--- config.mk ---
export PLATFORM = asap7
export DESIGN_NAME = capture_ctrl
export DESIGN_NICKNAME = d
export VERILOG_FILES = /design/src/rtl/capture_ctrl.sv
export SDC_FILE = /design/constraint.sdc
export NUM_CORES = 1
export LEC_CHECK = 0
export ABC_AREA = 1
export BUFFER_PORTS_ARGS = -buffer_cell BUFx2_ASAP7_75t_R
export CORE_ASPECT_RATIO = 0.7
export CORE_MARGIN = 1
export CORE_UTILIZATION = 32
export CORNER = TC
export CTS_CLUSTER_DIAMETER = 40
export DETAILED_ROUTE_END_ITERATION = 6
export GPL_TIMING_DRIVEN = 0
export REMOVE_ABC_BUFFERS = 1
export SETUP_SLACK_MARGIN = 15.0
export SLEW_MARGIN = 20
export SYNTH_ARGS = -nofsm -noshare
export SYNTH_HDL_FRONTEND = slang
export SYNTH_SLANG_ARGS = --single-unit
--- constraint.sdc ---
# times in ps, capacitances in fF
create_clock -name dclk -period 380 [get_ports dclk]
set_input_delay 19 -clock dclk [delete_from_list [all_inputs] [get_ports dclk]]
set_output_delay 19 -clock dclk [all_outputs]
set_load 10 [all_outputs]
--- src/rtl/capture_ctrl.sv ---
// capture_ctrl: dclk-domain sequencer for the LVDS capture -> FIFO record path
//   dclk      capture word clock, all logic on rising edge
//   mr        master reset, asynchronous, active low
//   locked    DCM lock (async, 2-flop synchronised)
//   start_n   record request, active-low level (async, 2-flop sync + falling-edge detect)
//   rec_len   words per record, 0 = 2^CNT_W; trig_en waits for a trig rising edge (both sampled on start)
//   trig      external trigger (dclk domain); fifo_full storage full flag (dclk domain)
//   fifo_wen  registered FIFO write enable
//   busy      start accepted until DONE; done held until next start
//   err       00 ok, 01 truncated by fifo_full, 10 lock lost (valid while done)
//   wr_count  words written in current/last record
module capture_ctrl #(
  parameter int CNT_W      = 14,
  parameter int SETTLE_CYC = 16
) (
  input  logic             dclk,
  input  logic             mr,
  input  logic             locked,
  input  logic             start_n,
  input  logic [CNT_W-1:0] rec_len,
  input  logic             trig_en,
  input  logic             trig,
  input  logic             fifo_full,
  output logic             fifo_wen,
  output logic             busy,
  output logic             done,
  output logic [1:0]       err,
  output logic [CNT_W-1:0] wr_count
);
  typedef enum logic [2:0] {IDLE, WAIT_LOCK, SETTLE, ARMED, CAPTURE, DONE} state_t;
  state_t           state_q;
  logic [1:0]       lock_q;
  logic [2:0]       start_q;
  logic             trig_d_q, trig_en_q, wen_q, busy_q, done_q;
  logic [1:0]       err_q;
  logic [CNT_W-1:0] len_q, cnt_q;
  logic [7:0]       settle_q;
  logic             locked_s, start_ev, wr, last;
  assign locked_s = lock_q[1];
  assign start_ev = start_q[2] & ~start_q[1];
  // a word is stored on any edge where the enable is high and the FIFO is not full
  assign wr       = wen_q & ~fifo_full;
  // len 0 gives all-ones here, so the record runs until the counter wraps
  assign last     = cnt_q == len_q - CNT_W'(1);
  assign fifo_wen = wen_q;
  assign busy     = busy_q;
  assign done     = done_q;
  assign err      = err_q;
  assign wr_count = cnt_q;
  always_ff @(posedge dclk or negedge mr)
    if (!mr) begin
      state_q   <= IDLE;
      lock_q    <= '0;
      start_q   <= '1;
      trig_d_q  <= 1'b0;
      trig_en_q <= 1'b0;
      wen_q     <= 1'b0;
      busy_q    <= 1'b0;
      done_q    <= 1'b0;
      err_q     <= 2'b00;
      len_q     <= '0;
      cnt_q     <= '0;
      settle_q  <= '0;
    end else begin
      lock_q   <= {lock_q[0], locked};
      start_q  <= {start_q[1:0], start_n};
      trig_d_q <= trig;
      case (state_q)
        IDLE, DONE:
          if (start_ev) begin
            state_q   <= locked_s ? SETTLE : WAIT_LOCK;
            len_q     <= rec_len;
            trig_en_q <= trig_en;
            busy_q    <= 1'b1;
            done_q    <= 1'b0;
            err_q     <= 2'b00;
            cnt_q     <= '0;
            settle_q  <= '0;
          end
        WAIT_LOCK:
          if (locked_s) begin
            state_q  <= SETTLE;
            settle_q <= '0;
          end
        SETTLE:
          if (!locked_s) state_q <= WAIT_LOCK;
          else if (settle_q == 8'(SETTLE_CYC - 1)) begin
            state_q <= trig_en_q ? ARMED : CAPTURE;
            wen_q   <= ~trig_en_q;
          end else settle_q <= settle_q + 8'd1;
        ARMED:
          if (!locked_s) begin
            state_q <= DONE;
            busy_q  <= 1'b0;
            done_q  <= 1'b1;
            err_q   <= 2'b10;
          end else if (trig & ~trig_d_q) begin
            state_q <= CAPTURE;
            wen_q   <= 1'b1;
          end
        CAPTURE: begin
          if (wr) cnt_q <= cnt_q + CNT_W'(1);
          // lock loss outranks completion and full; the word on this edge still counts
          if (!locked_s || (wr && last) || fifo_full) begin
            state_q <= DONE;
            wen_q   <= 1'b0;
            busy_q  <= 1'b0;
            done_q  <= 1'b1;
            err_q   <= !locked_s ? 2'b10 : (wr && last) ? 2'b00 : 2'b01;
          end
        end
        default: state_q <= IDLE;
      endcase
    end
endmodule
==> flow_results.xml, run 1 <==
<?xml version="1.0" encoding="UTF-8"?>
<metrics>
  <group name="grt">
    <metric name="grt_overflow" unit="">0</metric>
    <metric name="gr-usage-all-layers" unit="">0.0582</metric>
    <metric name="vias_in_the_first_global_route" unit="">3467</metric>
    <metric name="grt_busiest_layer" unit="">M2</metric>
    <metric name="maximum_number_of_pins_on_one_net_before_global_route_repair" unit="">52</metric>
    <metric name="grt_first_pass_wirelength" unit="um">1660</metric>
    <metric name="grt_util_m4" unit="">0.0170</metric>
    <metric name="grt.m3_usage" unit="">0.103</metric>
    <metric name="m2_track_utilization_from_global_routing" unit="">0.151</metric>
  </group>
  <group name="synthesis">
    <metric name="synth_seq_cells" unit="">51</metric>
    <metric name="synth_async_sr_flop_share" unit="">1.00</metric>
    <metric name="syn-instance-count" unit="">390</metric>
    <metric name="synth.top_cell.area_share" unit="">0.377</metric>
    <metric name="synth.distinct_cells" unit="">32</metric>
    <metric name="yosys-top-cells-count" unit="">58 x INVx1_ASAP7_75t_R, 51 x DFFASRHQNx1_ASAP7_75t_R, 48 x NOR2x1_ASAP7_75t_R</metric>
    <metric name="postSynthAreaPerCell" unit="um2">0.131</metric>
    <metric name="synth_top_flop_cell" unit="">DFFASRHQNx1_ASAP7_75t_R</metric>
    <metric name="netlist_area_pre_place" unit="um2">51.2</metric>
    <metric name="synthMostInstantiatedCell" unit="">INVx1_ASAP7_75t_R</metric>
    <metric name="synth.yosys.seq_area_share" unit="">0.377</metric>
    <metric name="synth_warnings" unit="">1</metric>
    <metric name="area_contributors_post_synth" unit="">DFFASRHQNx1_ASAP7_75t_R 38%, NOR2x1_ASAP7_75t_R 8.2%, NAND2x1_ASAP7_75t_R 8.0%, AO21x1_ASAP7_75t_R 6.1%, NAND3x1_ASAP7_75t_R 5.6%</metric>
    <metric name="synth_largest_area_cell" unit="">DFFASRHQNx1_ASAP7_75t_R</metric>
  </group>
  <group name="detailed_routing">
    <metric name="ant_nets" unit="">0</metric>
    <metric name="wl_m3" unit="um">445</metric>
    <metric name="detail_route.wirelength" unit="um">1020</metric>
    <metric name="m2Wirelength" unit="um">484</metric>
    <metric name="drc_errors" unit="">0</metric>
    <metric name="m4WireLength" unit="um">65</metric>
    <metric name="viasPerCell" unit="">5.96</metric>
    <metric name="detail_route.iter0.violations" unit="">58</metric>
    <metric name="detail_route.first_pass.iterations" unit="">3</metric>
    <metric name="detail_route.wl_per_cell" unit="um">1.62</metric>
    <metric name="via_count" unit="">3737</metric>
  </group>
  <group name="die">
    <metric name="num_rows" unit="">38</metric>
    <metric name="initial_utilization" unit="">0.331</metric>
    <metric name="die_area" unit="um2">216</metric>
    <metric name="fp.dieH" unit="um">12.6</metric>
    <metric name="coreArea" unit="um2">155</metric>
    <metric name="top_level_ports" unit="">40</metric>
    <metric name="die-width" unit="um">17.1</metric>
  </group>
  <group name="layout">
    <metric name="design.final.nets" unit="">572</metric>
    <metric name="finish.instance_area" unit="um2">64.9</metric>
    <metric name="fill_cells" unit="">811</metric>
    <metric name="final_cell_count_no_fill" unit="">627</metric>
    <metric name="drive_above_1_share" unit="">0.316</metric>
    <metric name="area_overhead_vs_synth" unit="%">26.6</metric>
    <metric name="multi_input_comb_area" unit="um2">28.1</metric>
    <metric name="final-seq-area" unit="um2">19.3</metric>
    <metric name="antenna-diode-count" unit="">0</metric>
  </group>
  <group name="setup_path">
    <metric name="timing.setup.critical_path_class" unit="">flop to flop</metric>
    <metric name="worst_path_max_delay_cell" unit="">DFFASRHQNx1_ASAP7_75t_R</metric>
    <metric name="timing.critical_path.to_type" unit="">flop</metric>
    <metric name="crit_path_max_fanout" unit="">6</metric>
    <metric name="cpLargestDelayFamily" unit="">simple AND/OR/NAND/NOR gates</metric>
    <metric name="crit_path_start_kind" unit="">flop</metric>
    <metric name="critical_path_buf_inv_count" unit="">3</metric>
    <metric name="critical_path.cell_chain" unit="">NAND2x2, NOR2x2, BUFx3, XNOR2x2, NAND2x1, NAND2x1, NOR2x1, NAND3x1, INVx2, AOI21x1, AOI21x1, BUFx3, NAND3x1, NAND2x1</metric>
    <metric name="worstPathRequired" unit="ps">422</metric>
    <metric name="worst_path_most_repeated_cell" unit="">NAND2x1_ASAP7_75t_R</metric>
    <metric name="worstPathArrival" unit="ps">396</metric>
    <metric name="critical_path.max_stage_delay" unit="ps">83</metric>
  </group>
  <group name="clock_tree">
    <metric name="clock-root-buffer" unit="">BUFx4_ASAP7_75t_R</metric>
    <metric name="clock_sinks" unit="">51</metric>
    <metric name="clk_path_buf_depth" unit="">2</metric>
    <metric name="cts_tree" unit="">done</metric>
    <metric name="cts.reportedPaths.clkPinSlew" unit="ps">29</metric>
    <metric name="cts_inserted_buffers" unit="">5</metric>
    <metric name="worstSkewPairLatency" unit="ps">60</metric>
    <metric name="htree_num_levels" unit="">2</metric>
  </group>
  <group name="place">
    <metric name="dp_slack" unit="ps">-97.5</metric>
    <metric name="gp_routability_congestion" unit="">0.535</metric>
    <metric name="post_dp_cell_area" unit="um2">57.3</metric>
    <metric name="dpl.cell_count" unit="">543</metric>
    <metric name="placement.io_buffers" unit="">39</metric>
    <metric name="place_hpwl" unit="um">737</metric>
  </group>
  <group name="run_status">
    <metric name="status" unit="">completed</metric>
  </group>
  <group name="pwr">
    <metric name="p_total" unit="W">0.000924</metric>
    <metric name="worst_ir_drop_vdd" unit="V">0.00470</metric>
    <metric name="power_leakage" unit="nW">46.4</metric>
    <metric name="power.density_cell_area" unit="nW/um2">14200</metric>
  </group>
  <group name="run">
    <metric name="drv_cap" unit="">0</metric>
  </group>
  <group name="timing">
    <metric name="max_slew.worst_pin.slew" unit="ps">112</metric>
    <metric name="finalMaxSlewViolations" unit="">0</metric>
    <metric name="final_min_period_over_clock_period" unit="">0.933</metric>
    <metric name="slew_headroom" unit="">0.651</metric>
    <metric name="skew" unit="ps">4.39</metric>
    <metric name="final-hold-violation-count" unit="">0</metric>
    <metric name="fin_hold_ws" unit="ps">2.22</metric>
    <metric name="finalCriticalPeriod" unit="ps">355</metric>
    <metric name="max_freq" unit="MHz">2820</metric>
    <metric name="setup_viol_count_final" unit="">0</metric>
    <metric name="grt_setup_unrepaired" unit="">false</metric>
    <metric name="layout_setup_ws" unit="ps">25.5</metric>
  </group>
  <group name="worst_hold_path">
    <metric name="hp-class" unit="">input pin to async pin</metric>
  </group>
</metrics>
==> where the power goes <==
group          switching [W]  leakage (nW)  total (W)  internal [W]
clock              0.0000531         0.742  0.0000810     0.0000278
sequential         0.0000435          8.07   0.000224      0.000181
combinational       0.000364          37.5   0.000619      0.000254
==> registers in the layout, summed over array words and instances (netlist names) <==
signal,count
done,1
trig_d_q,1
wr_count,14
fifo_wen,1
settle_q,8
len_q,14
trig_en_q,1
state_q,3
start_q,3
busy,1
err,2
lock_q,2
==> worst paths after layout <==
path                                     endpoint  cells after the start  slack [ps]            startpoint
max                        state_q[0]$_DFFE_PN0P_                     14          25  len_q[2]$_DFFE_PN0P_
min                              done$_DFFE_PN0P_                      4           2                    mr
max reg2reg                state_q[0]$_DFFE_PN0P_                     14          25  len_q[2]$_DFFE_PN0P_
min reg2reg                  start_q[1]$_DFF_PN1_                      1          47  start_q[0]$_DFF_PN1_
max in group asynchronous  state_q[0]$_DFFE_PN0P_                      4         332                    mr
min in group dclk            start_q[0]$_DFF_PN1_                      4           7               start_n
==> through the flow <==
step	utilization	TNS, ps
finish	0.420	0
global route	0.420	0
CTS	0.402	0
detailed placement	0.371	-1493
global placement	0.371	-2400
floorplan	-	-452
==> logic make-up after synthesis <==
family	share of synthesized area
other	0.000854
DFF	0.377
xor gates and xnor gates	0.0507
and+or+nand+nor	0.312
buffers and inverters	0.0783
AOI/OAI and AO/OA	0.180
==> layout by cell type (no fill, tap or decap), types with 5 or more instances in the layout <==
master,n
AND2x2_ASAP7_75t_R,9
AND3x1_ASAP7_75t_R,14
AO21x1_ASAP7_75t_R,36
AOI21x1_ASAP7_75t_R,18
BUFx2_ASAP7_75t_R,83
BUFx3_ASAP7_75t_R,28
BUFx4_ASAP7_75t_R,5
BUFx6f_ASAP7_75t_R,5
DFFASRHQNx1_ASAP7_75t_R,51
INVx1_ASAP7_75t_R,55
INVx2_ASAP7_75t_R,6
NAND2x1_ASAP7_75t_R,46
NAND3x1_ASAP7_75t_R,17
NOR2x1_ASAP7_75t_R,48
OA21x2_ASAP7_75t_R,6
OAI21x1_ASAP7_75t_R,21
OR3x1_ASAP7_75t_R,5
TIEHIx1_ASAP7_75t_R,51
XNOR2x2_ASAP7_75t_R,5
XOR2x2_ASAP7_75t_R,9
==> worst min-delay path, delay by kind of cell <==
| kind | cells | cell delay (ps) |
|---|---|---|
| buffers and inverters | 4 | 76 |
==> routing by layer <==
layer	share of wire	vias up
M1	-	1509
M5	0.022	0
M2	0.48	2083
M7	0	-
M6	0	0
M3	0.44	125
M4	0.064	20
==> final cells by class <==
cell class / instances / area share
Sequential cell: 51 / 0.298
Inverter: 63 / 0.0447
Tie cell: 51 / 0.0344
Clock inverter: 1 / 0.00112
Tap cell: 76 / 0.0342
Clock buffer: 6 / 0.00899
Multi-Input combinational cell: 263 / 0.432
Timing Repair Buffer: 116 / 0.146
==> repair_timing <==
item / CTS / global route
hold buffers: 40 / 3
endpoints found under the setup margin: 37 / 19
gates resized for setup: 4 / 3
hold endpoints to repair: 19 / 16
pin swaps: 3 / 11
setup buffers: 13 / 19
Power figures use the tool's default switching activity.
==> run 2, diff against run 1 <==
--- a/config.mk
+++ b/config.mk
@@ -14,7 +14,6 @@
 export CTS_CLUSTER_DIAMETER = 40
 export DETAILED_ROUTE_END_ITERATION = 6
 export GPL_TIMING_DRIVEN = 0
-export REMOVE_ABC_BUFFERS = 1
 export SETUP_SLACK_MARGIN = 15.0
 export SLEW_MARGIN = 20
 export SYNTH_ARGS = -nofsm -noshare
==> constraint.sdc (replaced) <==
# times in ps, capacitances in fF
create_clock -name dclk -period 340 [get_ports dclk]
set_input_delay 17 -clock dclk [delete_from_list [all_inputs] [get_ports dclk]]
set_output_delay 17 -clock dclk [all_outputs]
set_load 10 [all_outputs]
==> run 2 against run 1 <==
  * The flow now finishes with violations (negative setup slack)
  * Combinational power increased by 22%
  * Count of clock-buffer cells in the layout is the same
  * Clock skew grew 0.38 ps
  * Critical path depth is the same
  * Non-clock buffer count increased by 16
  * Highest routed layer unchanged
  * Cell count up 2.7%
  * Core utilization increased by 2.0 points
  * Setup slack worse by 38 ps
  * Via count grew 5.1%
  * Fmax grew 0.57%
  * Largest power group unchanged
==> flow_results.xml, run 2 (same netlist as run 1, synthesis figures left out) <==
<?xml version="1.0" encoding="UTF-8"?>
<metrics>
  <group name="pwr">
    <metric name="p_comb_frac" unit="">0.685</metric>
    <metric name="power_frac_seq" unit="">0.223</metric>
    <metric name="power_leakage" unit="nW">51.6</metric>
    <metric name="power_frac_clock" unit="">0.092</metric>
    <metric name="power.switching" unit="W">0.000540</metric>
    <metric name="worst_ir_drop_vdd" unit="V">0.00526</metric>
    <metric name="switching_share" unit="">0.489</metric>
    <metric name="power.density_cell_area" unit="nW/um2">16200</metric>
    <metric name="p_total" unit="W">0.00110</metric>
    <metric name="p_int" unit="W">0.000563</metric>
  </group>
  <group name="setup_path">
    <metric name="regToRegStartpoint" unit="">len_q[1]$_DFFE_PN0P_</metric>
    <metric name="crit_path_max_fanout" unit="">8</metric>
    <metric name="worstPathArrival" unit="ps">394</metric>
    <metric name="timing.rr.end" unit="">done$_DFFE_PN0P_</metric>
    <metric name="worstPathRequired" unit="ps">381</metric>
    <metric name="r2r_cells" unit="">14</metric>
    <metric name="crit_path_start_kind" unit="">flop</metric>
    <metric name="timing.critical_path.to_type" unit="">flop</metric>
    <metric name="timing.setup.critical_path_class" unit="">flop to flop</metric>
    <metric name="timing.reg2reg.setup_slack" unit="ps">-12</metric>
  </group>
  <group name="place">
    <metric name="gp_routability_congestion" unit="">0.539</metric>
    <metric name="place_hpwl" unit="um">771</metric>
    <metric name="dp_slack" unit="ps">-35.2</metric>
    <metric name="dpl.cell_count" unit="">555</metric>
    <metric name="placement.io_buffers" unit="">39</metric>
    <metric name="post_dp_cell_area" unit="um2">58.7</metric>
  </group>
  <group name="die">
    <metric name="die-width" unit="um">17.1</metric>
    <metric name="initial_utilization" unit="">0.331</metric>
    <metric name="num_rows" unit="">38</metric>
    <metric name="die_area" unit="um2">216</metric>
    <metric name="fp.dieH" unit="um">12.6</metric>
    <metric name="coreArea" unit="um2">155</metric>
    <metric name="top_level_ports" unit="">40</metric>
  </group>
  <group name="clock_tree">
    <metric name="cts_tree" unit="">done</metric>
    <metric name="cts_inserted_buffers" unit="">5</metric>
    <metric name="htree_num_levels" unit="">2</metric>
    <metric name="clock-root-buffer" unit="">BUFx4_ASAP7_75t_R</metric>
    <metric name="clk_path_buf_depth" unit="">2</metric>
    <metric name="worstSkewPairLatency" unit="ps">61</metric>
    <metric name="clock_sinks" unit="">51</metric>
    <metric name="cts.reportedPaths.clkPinSlew" unit="ps">31</metric>
  </group>
  <group name="layout">
    <metric name="antenna-diode-count" unit="">0</metric>
    <metric name="area_overhead_vs_synth" unit="%">32.8</metric>
    <metric name="drive_above_1_share" unit="">0.363</metric>
    <metric name="commonest_cells_after_routing_fill_and_taps_aside" unit="">88 x BUFx2_ASAP7_75t_R, 53 x INVx1_ASAP7_75t_R, 51 x DFFASRHQNx1_ASAP7_75t_R, 51 x TIEHIx1_ASAP7_75t_R, 44 x NOR2x1_ASAP7_75t_R</metric>
    <metric name="final_cell_count_no_fill" unit="">644</metric>
    <metric name="design.final.nets" unit="">588</metric>
    <metric name="mostFrequentLayoutCell" unit="">BUFx2_ASAP7_75t_R</metric>
    <metric name="finish.instance_area" unit="um2">68.0</metric>
  </group>
  <group name="timing">
    <metric name="fin_hold_ws" unit="ps">2.79</metric>
    <metric name="final_min_period_over_clock_period" unit="">1.04</metric>
    <metric name="finalCriticalPeriod" unit="ps">352</metric>
    <metric name="finalMaxSlewViolations" unit="">0</metric>
    <metric name="final-hold-violation-count" unit="">0</metric>
    <metric name="slew_headroom" unit="">0.802</metric>
    <metric name="skew" unit="ps">4.77</metric>
    <metric name="grt_setup_unrepaired" unit="">true</metric>
    <metric name="setup_viol_count_final" unit="">8</metric>
    <metric name="max_freq" unit="MHz">2840</metric>
    <metric name="layout_setup_ws" unit="ps">-12.5</metric>
    <metric name="max_slew.worst_pin.slew" unit="ps">63.5</metric>
  </group>
  <group name="detailed_routing">
    <metric name="detail_route.iter0.violations" unit="">47</metric>
    <metric name="detail_route.wl_per_cell" unit="um">1.66</metric>
    <metric name="drc_errors" unit="">0</metric>
    <metric name="detail_route.first_pass.iterations" unit="">3</metric>
    <metric name="detail_route.wirelength" unit="um">1070</metric>
    <metric name="viasPerCell" unit="">6.10</metric>
    <metric name="ant_nets" unit="">0</metric>
    <metric name="via_count" unit="">3927</metric>
  </group>
  <group name="worst_hold_path">
    <metric name="hp-class" unit="">input pin to flop</metric>
    <metric name="min_delay_worst_endpoint" unit="">start_q[0]$_DFF_PN1_</metric>
    <metric name="holdCritStartpoint" unit="">start_n</metric>
    <metric name="hold-path-cell-count" unit="">4</metric>
  </group>
  <group name="run">
    <metric name="drv_cap" unit="">0</metric>
  </group>
  <group name="grt">
    <metric name="vias_in_the_first_global_route" unit="">3621</metric>
    <metric name="grt_first_pass_wirelength" unit="um">1720</metric>
    <metric name="grt_overflow" unit="">0</metric>
    <metric name="maximum_number_of_pins_on_one_net_before_global_route_repair" unit="">52</metric>
    <metric name="gr-usage-all-layers" unit="">0.0606</metric>
  </group>
  <group name="run_status">
    <metric name="violations" unit="">negative setup slack</metric>
    <metric name="status" unit="">complete, but fails checks</metric>
  </group>
</metrics>
==> run 2: cell type report <==
type	instances	area (um2)
plain buffers	12	1.36
clock buffers	6	0.685
clock inverters	2	0.190
fillers	781	86.5
inverters	63	2.95
multi-input cells	263	28.9
flip-flops and latches	51	19.3
well taps	76	2.22
tie cells	51	2.23
repair buffers	120	10.2
==> run 2: per-stage QoR <==
stage,utilization,setup TNS (ps)
6_report,0.440,-80.3
3_3_place_gp,0.380,-293
5_1_grt,0.440,-188
3_5_place_dp,0.380,-298
4_1_cts,0.422,-74.7
2_1_floorplan,-,-16.6
==> run 2: worst max-delay path, stage by stage (launching register included) <==
cell,delay [ps]
DFFASRHQNx1_ASAP7_75t_R,65
BUFx6f_ASAP7_75t_R,26
NAND2x2_ASAP7_75t_R,20
NOR2x2_ASAP7_75t_R,29
AND2x4_ASAP7_75t_R,37
OAI21x1_ASAP7_75t_R,22
INVx2_ASAP7_75t_R,10
NOR2x1_ASAP7_75t_R,14
NAND3x1_ASAP7_75t_R,12
NOR2x1_ASAP7_75t_R,13
AOI21x1_ASAP7_75t_R,14
AOI21x1_ASAP7_75t_R,16
BUFx6f_ASAP7_75t_R,24
NAND2x2_ASAP7_75t_R,10
AOI21x1_ASAP7_75t_R,14
==> run 2: repair_timing <==
action	4_1_cts	5_1_grt
resized for setup	15	12
gates cloned	0	1
setup buffers	20	14
hold buffers	40	4
setup endpoints to repair	36	32
pin swaps	23	22
endpoints found under the hold margin	19	51
==> run 2: power by group through the flow <==
stage	registers, W	logic, W	clock network (W)
floorplan	0.000250	0.000549	0
global placement	0.000257	0.000613	0
detailed placement	0.000258	0.000618	0
CTS	0.000247	0.000706	0.000103
global route	0.000250	0.000790	0.000109
finish	0.000246	0.000755	0.000102
==> run 2: worst max-delay path by stage <==
stage                               startpoint                 end  slack, ps  cells after the start
after floorplan           len_q[0]$_DFFE_PN0P_    done$_DFFE_PN0P_         -4                     13
after global placement    len_q[0]$_DFFE_PN0P_    done$_DFFE_PN0P_        -34                     13
after detailed placement  len_q[0]$_DFFE_PN0P_  err[0]$_DFFE_PN0P_        -35                     13
after CTS                 len_q[0]$_DFFE_PN0P_  err[1]$_DFFE_PN0P_        -11                     14
after global routing      len_q[0]$_DFFE_PN0P_  err[1]$_DFFE_PN0P_        -25                     14
final                     len_q[1]$_DFFE_PN0P_    done$_DFFE_PN0P_        -12                     14
==> run 2: routing by layer <==
| layer | global-route usage | vias up | wire length [um] |
|---|---|---|---|
| M4 | 0.0173 | 22 | 81 |
| M7 | 0 | - | 0 |
| M1 | - | 1542 | - |
| M5 | 0.0129 | 0 | 19 |
| M2 | 0.157 | 2198 | 481 |
| M3 | 0.110 | 165 | 484 |
| M6 | 0 | 0 | 0 |
==> run 3, diff against run 2 <==
--- a/config.mk
+++ b/config.mk
@@ -5,7 +5,6 @@
 export SDC_FILE = /design/constraint.sdc
 export NUM_CORES = 1
 export LEC_CHECK = 0
-export ABC_AREA = 1
 export BUFFER_PORTS_ARGS = -buffer_cell BUFx2_ASAP7_75t_R
 export CORE_ASPECT_RATIO = 0.7
 export CORE_MARGIN = 1
@@ -15,7 +14,6 @@
 export DETAILED_ROUTE_END_ITERATION = 6
 export GPL_TIMING_DRIVEN = 0
 export SETUP_SLACK_MARGIN = 15.0
-export SLEW_MARGIN = 20
 export SYNTH_ARGS = -nofsm -noshare
 export SYNTH_HDL_FRONTEND = slang
 export SYNTH_SLANG_ARGS = --single-unit
==> run 3 against run 2 <==
  * The run ends with negative hold slack, negative setup slack unresolved
  * Synthesized cell count decreased by 19%
  * Worst hold slack got worse by 3.9 ps
  * Non-clock buffer count decreased by 17
  * Clock skew decreased by 0.56 ps
  * Sequential power about the same
  * Combinational power decreased by 32%
  * Cell count decreased by 15%
  * Routed wire length decreased by 9.8%
  * Core utilization decreased by 1.6 points
  * Via count decreased by 12%
  * Total power decreased by 23%
  * Register-to-register slack got worse by 9 ps
  * Largest cell class unchanged
==> flow_results.xml, run 3 <==
<?xml version="1.0" encoding="UTF-8"?>
<metrics>
  <group name="clock_tree">
    <metric name="worstSkewPairLatency" unit="ps">60</metric>
    <metric name="cts.reportedPaths.clkPinSlew" unit="ps">30</metric>
    <metric name="clock_sinks" unit="">51</metric>
    <metric name="htree_num_levels" unit="">2</metric>
    <metric name="clk_path_buf_depth" unit="">2</metric>
    <metric name="cts_tree" unit="">done</metric>
    <metric name="clock-root-buffer" unit="">BUFx4_ASAP7_75t_R</metric>
    <metric name="cts_inserted_buffers" unit="">5</metric>
  </group>
  <group name="synthesis">
    <metric name="synth.distinct_cells" unit="">37</metric>
    <metric name="area_contributors_post_synth" unit="">DFFASRHQNx1_ASAP7_75t_R 43%, AO21x1_ASAP7_75t_R 6.4%, XNOR2x2_ASAP7_75t_R 5.0%, AND3x1_ASAP7_75t_R 4.7%, AND2x2_ASAP7_75t_R 3.3%</metric>
    <metric name="synth_top_flop_cell" unit="">DFFASRHQNx1_ASAP7_75t_R</metric>
    <metric name="synth_warnings" unit="">1</metric>
    <metric name="synthMostInstantiatedCell" unit="">DFFASRHQNx1_ASAP7_75t_R</metric>
    <metric name="netlist_area_pre_place" unit="um2">45.0</metric>
    <metric name="postSynthAreaPerCell" unit="um2">0.143</metric>
    <metric name="synth.top_cell.area_share" unit="">0.430</metric>
    <metric name="syn-instance-count" unit="">314</metric>
    <metric name="yosys-top-cells-count" unit="">51 x DFFASRHQNx1_ASAP7_75t_R, 34 x INVx1_ASAP7_75t_R, 33 x AO21x1_ASAP7_75t_R</metric>
    <metric name="synth_largest_area_cell" unit="">DFFASRHQNx1_ASAP7_75t_R</metric>
    <metric name="synth_seq_cells" unit="">51</metric>
    <metric name="synth_async_sr_flop_share" unit="">1.00</metric>
    <metric name="synth.yosys.seq_area_share" unit="">0.430</metric>
  </group>
  <group name="place">
    <metric name="gp_routability_congestion" unit="">0.535</metric>
    <metric name="placement.io_buffers" unit="">39</metric>
    <metric name="place_hpwl" unit="um">674</metric>
  </group>
  <group name="layout">
    <metric name="design.final.nets" unit="">494</metric>
    <metric name="drive_above_1_share" unit="">0.411</metric>
    <metric name="area_overhead_vs_synth" unit="%">29.2</metric>
    <metric name="commonest_cells_after_routing_fill_and_taps_aside" unit="">85 x BUFx2_ASAP7_75t_R, 51 x DFFASRHQNx1_ASAP7_75t_R, 51 x TIEHIx1_ASAP7_75t_R</metric>
    <metric name="antenna-diode-count" unit="">0</metric>
    <metric name="mostFrequentLayoutCell" unit="">BUFx2_ASAP7_75t_R</metric>
  </group>
  <group name="detailed_routing">
    <metric name="detail_route.first_pass.iterations" unit="">2</metric>
    <metric name="m4WireLength" unit="um">87</metric>
    <metric name="viasPerCell" unit="">6.36</metric>
    <metric name="wl_m3" unit="um">409</metric>
    <metric name="ant_nets" unit="">0</metric>
    <metric name="m2Wirelength" unit="um">440</metric>
    <metric name="top_layer" unit="">M5</metric>
    <metric name="detail_route.iter0.violations" unit="">76</metric>
    <metric name="via_count" unit="">3475</metric>
    <metric name="detail_route.wirelength" unit="um">961</metric>
    <metric name="detail_route.wl_per_cell" unit="um">1.76</metric>
    <metric name="drc_errors" unit="">0</metric>
  </group>
  <group name="timing">
    <metric name="setup_viol_count_final" unit="">12</metric>
    <metric name="setup_tns" unit="ps">-173</metric>
    <metric name="layout_setup_ws" unit="ps">-21.4</metric>
    <metric name="max_freq" unit="MHz">2770</metric>
    <metric name="finalCriticalPeriod" unit="ps">361</metric>
    <metric name="grt_setup_unrepaired" unit="">true</metric>
    <metric name="finalMaxSlewViolations" unit="">0</metric>
    <metric name="final_min_period_over_clock_period" unit="">1.06</metric>
    <metric name="skew" unit="ps">4.21</metric>
    <metric name="slew_headroom" unit="">0.268</metric>
    <metric name="fin_hold_ws" unit="ps">-1.13</metric>
    <metric name="final-hold-violation-count" unit="">5</metric>
    <metric name="max_slew.worst_pin.slew" unit="ps">234</metric>
  </group>
  <group name="pwr">
    <metric name="p_int" unit="W">0.000492</metric>
    <metric name="p_comb_frac" unit="">0.607</metric>
    <metric name="p_total" unit="W">0.000850</metric>
    <metric name="power.switching" unit="W">0.000358</metric>
    <metric name="power_frac_seq" unit="">0.287</metric>
    <metric name="power.density_cell_area" unit="nW/um2">14600</metric>
    <metric name="power_frac_clock" unit="">0.106</metric>
    <metric name="switching_share" unit="">0.421</metric>
    <metric name="worst_ir_drop_vdd" unit="V">0.00348</metric>
    <metric name="power_leakage" unit="nW">43.5</metric>
  </group>
  <group name="worst_hold_path">
    <metric name="hp-class" unit="">input pin to async pin</metric>
  </group>
  <group name="grt">
    <metric name="grt_first_pass_wirelength" unit="um">1540</metric>
    <metric name="vias_in_the_first_global_route" unit="">3146</metric>
    <metric name="gr-usage-all-layers" unit="">0.0623</metric>
    <metric name="maximum_number_of_pins_on_one_net_before_global_route_repair" unit="">52</metric>
    <metric name="grt_overflow" unit="">0</metric>
  </group>
  <group name="setup_path">
    <metric name="cp-startpoint" unit="">len_q[0]$_DFFE_PN0P_</metric>
    <metric name="crit_path_start_kind" unit="">flop</metric>
    <metric name="worstPathArrival" unit="ps">403</metric>
    <metric name="timing.setup.critical_path_class" unit="">flop to flop</metric>
    <metric name="timing.critical_path.to_type" unit="">flop</metric>
    <metric name="crit_path_max_fanout" unit="">6</metric>
    <metric name="worstPathRequired" unit="ps">382</metric>
    <metric name="regToRegStartpoint" unit="">len_q[0]$_DFFE_PN0P_</metric>
  </group>
  <group name="run">
    <metric name="drv_cap" unit="">0</metric>
  </group>
  <group name="die">
    <metric name="coreArea" unit="um2">137</metric>
    <metric name="die-width" unit="um">16.2</metric>
    <metric name="num_rows" unit="">36</metric>
    <metric name="top_level_ports" unit="">40</metric>
    <metric name="initial_utilization" unit="">0.328</metric>
    <metric name="die_area" unit="um2">193</metric>
    <metric name="fp.dieH" unit="um">11.9</metric>
  </group>
  <group name="run_status">
    <metric name="violations" unit="">negative hold slack, negative setup slack</metric>
    <metric name="status" unit="">complete, but fails checks</metric>
  </group>
</metrics>
## run 3: power groups by stage
| stage | logic (W) | registers [W] | clock network, W |
|---|---|---|---|
| after floorplan | 0.000389 | 0.000248 | 0 |
| after global placement | 0.000436 | 0.000256 | 0 |
| after detailed placement | 0.000440 | 0.000257 | 0 |
| after CTS | 0.000514 | 0.000243 | 0.0000926 |
| after global routing | 0.000538 | 0.000246 | 0.0000977 |
| final | 0.000516 | 0.000244 | 0.0000904 |
## run 3: kinds of logic after synthesis
| family | Yosys count | synth area share |
|---|---|---|
| AOI/OAI and AO/OA | 72 | 0.180 |
| xor gates and xnor gates | 23 | 0.0823 |
| buffers and inverters | 48 | 0.0593 |
| DFF | 51 | 0.430 |
| other | 1 | 0.000972 |
| and+or+nand+nor | 119 | 0.247 |
## run 3: worst max-delay path: stages, from the launching register on
cell and delay, ps:
DFFASRHQNx1_ASAP7_75t_R 62, BUFx6f_ASAP7_75t_R 20, AND4x2_ASAP7_75t_R 42, AND4x1_ASAP7_75t_R 39, XNOR2x2_ASAP7_75t_R 37, OR5x1_ASAP7_75t_R 38
OR4x2_ASAP7_75t_R 53, AO221x1_ASAP7_75t_R 37, AOI22x1_ASAP7_75t_R 15
## run 3: final timing paths
check                                     endpoint  slack, ps  cells past startpoint
hold reg to reg                lock_q[1]$_DFF_PN0_         46                      1
min in group dclk              lock_q[0]$_DFF_PN0_          4                      4
setup / recovery            state_q[1]$_DFFE_PN0P_        -21                      8
setup reg to reg            state_q[1]$_DFFE_PN0P_        -21                      8
hold / removal             settle_q[7]$_DFFE_PN0P_         -1                      1
max in group asynchronous     start_q[2]$_DFF_PN1_        240                      1
## run 3: layer usage
metal	vias up	GRT usage
M7	-	0
M6	0	0
M5	0	0.0143
M4	23	0.0191
M3	180	0.109
M2	1927	0.163
M1	1345	-
## run 3: what timing repair did
item	4_1_cts	5_1_grt
setup buffers	19	5
gates resized for setup	10	2
setup endpoints to repair	14	14
pin swaps	10	5
hold buffers	39	0
endpoints found under the hold margin	18	0
## run 3: cell type report
cell class | count | area [um2]
multi-input combinational | 214 | 23.0
timing repair buffer | 102 | 7.79
clock inverter | 2 | 0.146
inverter | 35 | 1.63
sequential | 51 | 19.3
clock buffer | 6 | 0.583
tie | 51 | 2.23
buffer | 13 | 1.34
fill | 716 | 78.9
tap | 72 | 2.10
## run 3: per-stage QoR
stage	utilization	hold slack (ps)	setup slack, ps	instances	instance area [um2]
finish	0.424	-1.13	-21.4	546	58.1
global route	0.424	0.850	-30.1	546	58.1
CTS	0.421	2.79	-24.6	541	57.7
detailed placement	0.381	22.5	-52.7	475	52.1
global placement	0.381	22.6	-49.5	475	52.1
floorplan	-	-9.67	-23.6	364	47.2
